===== src/rtl/led_ctrl_pkg.sv =====
// rtl/led_ctrl_pkg.sv - shared constants and types for the LED group blank controller
//   Contents: group count and width, default debounce/blink periods,
//             group mask type, debounce state encoding.
package led_ctrl_pkg;

  localparam int N_GRP_DEF           = 4;
  localparam int GRP_WIDTH           = 4;         // LEDs per group
  localparam int DEBOUNCE_CYCLES_DEF = 1000000;   // 10 ms at 100 MHz
  localparam int BLINK_CYCLES_DEF    = 25000000;  // blink half-period

  typedef logic [N_GRP_DEF-1:0] grp_mask_t;

  typedef enum logic {
    DB_STABLE   = 1'b0,
    DB_CHANGING = 1'b1
  } db_state_e;

endpackage


===== src/rtl/btn_debounce.sv =====
// rtl/btn_debounce.sv - single push button synchroniser, debouncer and press detector
//   clk     in  system clock
//   rst_n   in  asynchronous active-low reset
//   btn_i   in  raw asynchronous button, active-high
//   pulse_o out one-cycle pulse, the cycle after the debounced level rises
module btn_debounce
  import led_ctrl_pkg::*;
#(
  parameter int DEBOUNCE_CYCLES = DEBOUNCE_CYCLES_DEF
) (
  input  logic clk,
  input  logic rst_n,
  input  logic btn_i,
  output logic pulse_o
);

  localparam int              CNT_W   = $clog2(DEBOUNCE_CYCLES);
  localparam logic [CNT_W-1:0] CNT_MAX = CNT_W'(DEBOUNCE_CYCLES - 1);

  logic             sync1_q, sync1_d;
  logic             sync2_q, sync2_d;
  logic             stable_q, stable_d;
  logic             stable_dly_q, stable_dly_d;
  logic             pulse_q, pulse_d;
  logic [CNT_W-1:0] cnt_q, cnt_d;
  db_state_e        db_state;

  always_comb begin
    sync1_d      = btn_i;
    sync2_d      = sync1_q;
    stable_d     = stable_q;
    stable_dly_d = stable_q;
    cnt_d        = cnt_q;
    // Rising edge of the debounced level, registered once more so the
    // pulse lands one cycle after stable goes high.
    pulse_d      = stable_q & ~stable_dly_q;

    db_state = (sync2_q == stable_q) ? DB_STABLE : DB_CHANGING;

    case (db_state)
      DB_STABLE: begin
        cnt_d = '0;
      end
      DB_CHANGING: begin
        // Accept at CNT_MAX; the counter is cleared here so it never wraps.
        if (cnt_q == CNT_MAX) begin
          stable_d = sync2_q;
          cnt_d    = '0;
        end else begin
          cnt_d = cnt_q + 1'b1;
        end
      end
      default: begin
        cnt_d = '0;
      end
    endcase
  end

  always_ff @(posedge clk or negedge rst_n) begin
    if (!rst_n) begin
      sync1_q      <= 1'b0;
      sync2_q      <= 1'b0;
      stable_q     <= 1'b0;
      stable_dly_q <= 1'b0;
      pulse_q      <= 1'b0;
      cnt_q        <= '0;
    end else begin
      sync1_q      <= sync1_d;
      sync2_q      <= sync2_d;
      stable_q     <= stable_d;
      stable_dly_q <= stable_dly_d;
      pulse_q      <= pulse_d;
      cnt_q        <= cnt_d;
    end
  end

  assign pulse_o = pulse_q;

endmodule


===== src/rtl/led_grp_blank_ctrl.sv =====
// rtl/led_grp_blank_ctrl.sv - per-group LED blank mask driven by debounced toggle buttons
//   Optional feature macro: LED_GRP_BLINK_EN (blanked groups blink instead of staying off)
//   clk         in  system clock
//   rst_n       in  asynchronous active-low reset
//   btn_i       in  raw push buttons, one per group
//   clr_i       in  synchronous clear of all blank bits (wins over presses)
//   grp_blank_o out per-group blank, 1 = group LEDs off
//   btn_pulse_o out one-cycle pulse per accepted press
module led_grp_blank_ctrl
  import led_ctrl_pkg::*;
#(
  parameter int N_GRP           = N_GRP_DEF,
  parameter int DEBOUNCE_CYCLES = DEBOUNCE_CYCLES_DEF,
  parameter int BLINK_CYCLES    = BLINK_CYCLES_DEF
) (
  input  logic             clk,
  input  logic             rst_n,
  input  logic [N_GRP-1:0] btn_i,
  input  logic             clr_i,
  output logic [N_GRP-1:0] grp_blank_o,
  output logic [N_GRP-1:0] btn_pulse_o
);

  logic [N_GRP-1:0] pulse;
  logic [N_GRP-1:0] mask_q, mask_d;

  for (genvar gi = 0; gi < N_GRP; gi++) begin : g_btn
    btn_debounce #(
      .DEBOUNCE_CYCLES(DEBOUNCE_CYCLES)
    ) u_btn_debounce (
      .clk    (clk),
      .rst_n  (rst_n),
      .btn_i  (btn_i[gi]),
      .pulse_o(pulse[gi])
    );
  end

  assign btn_pulse_o = pulse;

  // Each pulse toggles its own bit; clear overrides any same-cycle toggle.
  always_comb begin
    mask_d = mask_q ^ pulse;
    if (clr_i) begin
      mask_d = '0;
    end
  end

  always_ff @(posedge clk or negedge rst_n) begin
    if (!rst_n) begin
      mask_q <= '0;
    end else begin
      mask_q <= mask_d;
    end
  end

`ifdef LED_GRP_BLINK_EN
  localparam int               BLK_W   = $clog2(BLINK_CYCLES);
  localparam logic [BLK_W-1:0] BLK_MAX = BLK_W'(BLINK_CYCLES - 1);

  logic [BLK_W-1:0] blink_cnt_q, blink_cnt_d;
  logic             phase_q, phase_d;
  logic [N_GRP-1:0] blank_q, blank_d;

  // Free-running; clr_i deliberately leaves the phase alone.
  always_comb begin
    blink_cnt_d = blink_cnt_q + 1'b1;
    phase_d     = phase_q;
    if (blink_cnt_q == BLK_MAX) begin
      blink_cnt_d = '0;
      phase_d     = ~phase_q;
    end
    // Built from next-state values so the output register adds no latency
    // over the plain mask path.
    blank_d = mask_d & ~{N_GRP{phase_d}};
  end

  always_ff @(posedge clk or negedge rst_n) begin
    if (!rst_n) begin
      blink_cnt_q <= '0;
      phase_q     <= 1'b0;
      blank_q     <= '0;
    end else begin
      blink_cnt_q <= blink_cnt_d;
      phase_q     <= phase_d;
      blank_q     <= blank_d;
    end
  end

  assign grp_blank_o = blank_q;
`else
  assign grp_blank_o = mask_q;
`endif

endmodule


===== config.mk =====
export PLATFORM = ihp-sg13g2
export DESIGN_NAME = led_grp_blank_ctrl
export DESIGN_NICKNAME = d
export VERILOG_FILES = /design/src/rtl/led_ctrl_pkg.sv /design/src/rtl/btn_debounce.sv /design/src/rtl/led_grp_blank_ctrl.sv
export SDC_FILE = /design/constraint.sdc
export NUM_CORES = 1
export LEC_CHECK = 0
export ABC_AREA = 1
export ABC_CLOCK_PERIOD_IN_PS = 2500
export CAP_MARGIN = 20
export CORE_ASPECT_RATIO = 0.5
export CORE_MARGIN = 24
export CORE_UTILIZATION = 50
export CTS_BUF_LIST = sg13g2_buf_16
export DETAILED_ROUTE_END_ITERATION = 10
export DONT_BUFFER_PORTS = 1
export GPL_TIMING_DRIVEN = 0
export HOLD_SLACK_MARGIN = 0.06
export PLACE_DENSITY_LB_ADDON = 0.2
export SYNTH_ARGS = -nofsm -noshare
export SYNTH_HDL_FRONTEND = slang
export SYNTH_SLANG_ARGS = --single-unit

===== constraint.sdc =====
create_clock -name clk -period 2.5 [get_ports clk]
set_clock_uncertainty 0.15 [all_clocks]
set_input_delay 0.25 -clock clk [delete_from_list [all_inputs] [get_ports clk]]
set_output_delay 0.25 -clock clk [all_outputs]
set_load 0.02 [all_outputs]

Yosys cells after proc, flatten, opt, wreduce, memory -nomap -nowiden. Cells that the tools add are included.

Bitwise operators: 13. Muxes and demuxes: 13. Shift-type cells: 0. Div/mod/pow operators: 0. Equal/unequal tests: 8. Multiply operators: 0. Order comparisons: 0. Add/subtract/negate cells: 4. Reductions and logical operators: 4.

Operators with widths (number): case mux 20 bit (2 select lines) (4); adder 20 x 1 -> 20 bit, second input constant (4); == test 20 bit, second input constant (4); two-way mux 20 bit (4); NOT 1 bit (8); AND reduction 2 bit (4); bitwise AND 1 bit (4); == test 1 bit (4); two-way mux 1 bit (4); two-way mux 4 bit (1); bitwise XOR 4 bit (1).

Bits in registers: 104. Memories kept: 0. Bits in latches: 0. Input bits: 7. ROM bits: 0. Word-level logic and storage cells: 67. Output and inout port bits: 8. Memory bits (writable): 0.

Depth between registers and ports, before layout.
Depth in word-level cells: 3. Depth in mapped cells: 16. Depth with buffers taken out: 16.

Modules after synthesis. From an unflattened synthesis, not the netlist that was laid out.

Cells, all modules: 469. Area total of the unflattened synthesis: 8248.3 sq um.

Modules (own cells, without submodules): btn_debounce (sequential area each 1224.7 sq um, times used 4, cells each 112, area each 1968.6 sq um); led_grp_blank_ctrl (sequential area each 196.0 sq um, times used 1, cells each 21, area each 373.8 sq um).

Worst setup path before layout. OpenSTA, ideal clock, no wires.

Path type: flip-flop to flip-flop. Start: register g_btn[1].u_btn_debounce.cnt_q[0]. End: register g_btn[1].u_btn_debounce.cnt_q[19]. Period minus slack after synthesis: 1.700 ns. Cell stages (with the launch flop): 11. Required time: 2.222 ns. Path slack: 0.800 ns. Arrival: 1.422 ns. Buffers on the path: 0. Library setup time: 0.128 ns. Path through: dfrbpq_1 > nand2_2 > nor3_2 > nand4_1 > nor3_2 > nand3_1 > nor3_2 > nand3_1 > nor3_2 > nand3_1 > a21oi_1.

Word-level cells in the longest chain between the ends: 3. Elaborated cells between the ends (all ways): 4. Classes of those cells: 1 x add/sub; 1 x eq/ne; 2 x mux.

RTL lines: start, declared (RTL line btn_debounce.sv:25) `logic [CNT_W-1:0] cnt_q, cnt_d;`; start signal, assigned (RTL line btn_debounce.sv:73) `cnt_q <= cnt_d;`; adder 20 x 1 -> 20 bit / == test 20 bit (equally long branches) (RTL line btn_debounce.sv:50, btn_debounce.sv:46); two-way mux 20 bit * (RTL line btn_debounce.sv:46) `if (cnt_q == CNT_MAX) begin`; case mux 20 bit (2 select lines) * (RTL line btn_debounce.sv:40) `case (db_state)`; net g_btn[1].u_btn_debounce.cnt_d[19] (RTL line btn_debounce.sv:25).

The timed path passes the listed nets; every way through them passes the cells marked *. A chain may end at the register's enable or synchronous reset.

Final worst setup path. Ends and elaborated chain as after synthesis.

==> results.yml <==
die:
  dieHeight_um: 138.4
  row_count: 23
  start_util_pct: 52.06
  core_sq_um: 15690
  num_io_pins: 15
  fp.dieW_um: 228.8
  tap_cells: 0
  dieArea_sq_um: 31660
route:
  first_pass_iters: 4
  dr.first_iter.drc_count: 155
  wl_metal4_um: 47
  via_per_inst: 5.911
  dr_wl_metal3_um: 4539
  post_drt_wl_per_cell_um: 19.66
  vias: 3062
  drc: 0
  ant_nets: 0
  wirelength_um: 10180
  wl_metal2_um: 5591
sta:
  fin_crit_sh_pct: 79.08
  setup_viol: 0
  fmax_mhz: 505.8
  drv_fanout: 1
  hold_violations: 0
  whs_ns: 0.004670
  rsz0062_at_grt: "no"
  fin_setup_tns_ns: 0
  worstMarginPinSlew_ns: 0.2230
  finalCriticalPeriod_ns: 1.977
  relSlewSlack_pct: 91.11
  slew_viol_final: 0
power_and_ir_drop:
  ir_drop_mv: 3.706
  power.total_mw: 3.788
  p_leak_nw: 457.9
  p_per_area_nw_per_um2: 410.7
final_layout:
  nNetsFinal: 519
  final_util_pct: 58.78
  antenna_cells: 0
  drive_gt1_share_pct: 7.529
  area_growth_pct: 12.91
cts:
  cts_num_sinks: 104
  cts-root-buf: "buf_16"
  cts_tree: "done"
  cts_resized: 0
  cts.htree.levels: 4
  insertion_delay_ns: 0.21
  post-cts-setup-buffer-count: 0
  cts.clk_slew.worst_paths_ns: 0.03
  numCtsBuffers: 17
  cts_buffer_depth: 2
  cts_hold_buffers: 11
placement:
  hpwl_um: 6660
  place_congestion: 0.4372
  io_buffer_count: 0
global_route:
  grt_antenna_before_repair: 0
  grt-ovfl-total: 0
  grt_max_degree: 88
  grt_pass1_vias: 3167
  grt_pass1_wl_um: 17690
  globalRouteTotalUtil_pct: 4.638
setup_path:
  arrival_ns: 1.91
  end_kind: "flip-flop"
  crit_buf_inv: 0
  critical_path.slowest_cell: "nor3_2"
  crit_path_cell_trace: "nand2_2 -> nor3_2 -> nand4_1 -> nor3_2 -> nand3_1 -> nor3_2 -> nand3_1 -> nor3_2 -> nand3_1 -> a21oi_1"
  required_ns: 2.43
  cp-start-kind: "flip-flop"
  rr_startpoint: "g_btn[1].u_btn_debounce.cnt_q[0]$_DFF_PN0_"
  path_class: "flip-flop to flip-flop"
  critPathMaxStageDelay_ns: 0.21
  ff2ff_path_depth: 10
  cp_max_fo: 6
  cp.depth: 10
  path_common_cell: "nor3_2"
  rrSetupSlack_ns: 0.52
  critical_path.top_delay_family: "simple AND/OR/NAND/NOR gates"
  r2r_end: "g_btn[1].u_btn_debounce.cnt_q[19]$_DFF_PN0_"
yosys:
  netlist_area_sq_um: 8168
  synth-seq-cells: 104
  syn_inst: 475
  yosys_warnings: 1
  ys_types: 22
  synth_nets: 482
  yosysSeqAreaShare_pct: 62.37
  avgSynthCellArea_sq_um: 17.20
run_status:
  status: "finished, violations left"
  violations: "fanout limit"
job:
  cap_violations: 0
hold_path:
  min_path_type: "input port to async pin"
## power by group
part           total, mW  switching (mW)  internal [mW]
logic             0.0448          0.0250         0.0197
clock network       1.47           0.475          0.991
registers           2.28         0.00728           2.27
## synthesized netlist by cell type
cell,instances,share of area (%)
nor2_1,88,7.8
nor4_1,5,0.67
nand4_1,11,1.5
nor2b_1,10,1.1
o21ai_1,7,0.78
inv_1,73,4.9
and3_1,2,0.31
nor3_1,68,7.6
nand2_2,4,0.53
nor3_2,12,2.4
nor2_2,1,0.13
nor2b_2,5,0.78
mux2_1,4,0.89
nand3_1,14,1.6
nand2b_1,2,0.22
xnor2_1,1,0.18
nand2_1,37,3.3
buf_1,8,0.71
and2_1,5,0.56
xor2_1,4,0.71
a21oi_1,10,1.1
dfrbpq_1,104,62
## area by class of cell
cell class | count | area, sq um
Fill cell | 804 | 6468
Sequential cell | 104 | 5095
Multi-Input combinational cell | 290 | 2618
Clock buffer | 17 | 771.1
Inverter | 73 | 397.4
Timing Repair Buffer | 18 | 239.5
Buffer | 8 | 58.06
Clock inverter | 8 | 43.55
## how the worst max path moves through the flow
stage                                                     startpoint  slack [ns]                                          end
after floorplan           g_btn[1].u_btn_debounce.cnt_q[0]$_DFF_PN0_        0.80  g_btn[1].u_btn_debounce.cnt_q[19]$_DFF_PN0_
after global placement    g_btn[1].u_btn_debounce.cnt_q[0]$_DFF_PN0_        0.56  g_btn[1].u_btn_debounce.cnt_q[19]$_DFF_PN0_
after detailed placement  g_btn[3].u_btn_debounce.cnt_q[0]$_DFF_PN0_        0.52  g_btn[3].u_btn_debounce.cnt_q[19]$_DFF_PN0_
after CTS                 g_btn[3].u_btn_debounce.cnt_q[0]$_DFF_PN0_        0.53  g_btn[3].u_btn_debounce.cnt_q[19]$_DFF_PN0_
after global routing      g_btn[2].u_btn_debounce.cnt_q[0]$_DFF_PN0_        0.28  g_btn[2].u_btn_debounce.cnt_q[17]$_DFF_PN0_
final                     g_btn[1].u_btn_debounce.cnt_q[0]$_DFF_PN0_        0.52  g_btn[1].u_btn_debounce.cnt_q[19]$_DFF_PN0_
## cell usage in the layout, fill, tap and decap left out, types with 5 or more instances in the layout
| cell | netlist | layout |
|---|---|---|
| dfrbpq_1 | 104 | 104 |
| o21ai_1 | 7 | 7 |
| nand4_1 | 11 | 11 |
| a21oi_1 | 10 | 10 |
| nor2_1 | 88 | 88 |
| nor3_1 | 68 | 68 |
| nor2b_2 | 5 | 5 |
| nor3_2 | 12 | 12 |
| nand2_1 | 37 | 37 |
| buf_16 | 0 | 17 |
| nand3_1 | 14 | 14 |
| nor2b_1 | 10 | 10 |
| nor4_1 | 5 | 5 |
| and2_1 | 5 | 5 |
| buf_1 | 8 | 14 |
| inv_1 | 73 | 81 |
| dlygate4sd3_1 | 0 | 12 |
## sequential cells by signal (all words and copies together) (netlist names)
signal                             count
g_btn.u_btn_debounce.cnt_q            80
g_btn.u_btn_debounce.pulse_o           4
g_btn.u_btn_debounce.stable_dly_d      4
g_btn.u_btn_debounce.stable_dly_q      4
g_btn.u_btn_debounce.sync1_q           4
g_btn.u_btn_debounce.sync2_q           4
grp_blank_o                            4
## metrics by stage
stage | worst slack [ns] | cells | instance area, sq um
2_1_floorplan | 0.8001 | 475 | 8168
3_3_place_gp | 0.5646 | 475 | 8168
3_5_place_dp | 0.5240 | 479 | 8197
4_1_cts | 0.5255 | 515 | 9192
5_1_grt | 0.2774 | 518 | 9223
6_report | 0.5231 | 518 | 9223
## metal layers
metal   part of all wire, %  track usage (%)  up-vias
Metal1                    -                -     1691
Metal2                   55            11.04     1354
Metal3                   45            7.826       15
Metal4                 0.46                0        2
Metal5                0.039                0        -
## cell families after synthesis
logic type / share of synthesized area (%)
buf+inv: 5.575
flops: 62.37
simple gates: 28.39
compound gates: 1.888
mux: 0.8885
xor+xnor: 0.8885
(Power assumes the default switching activity.)
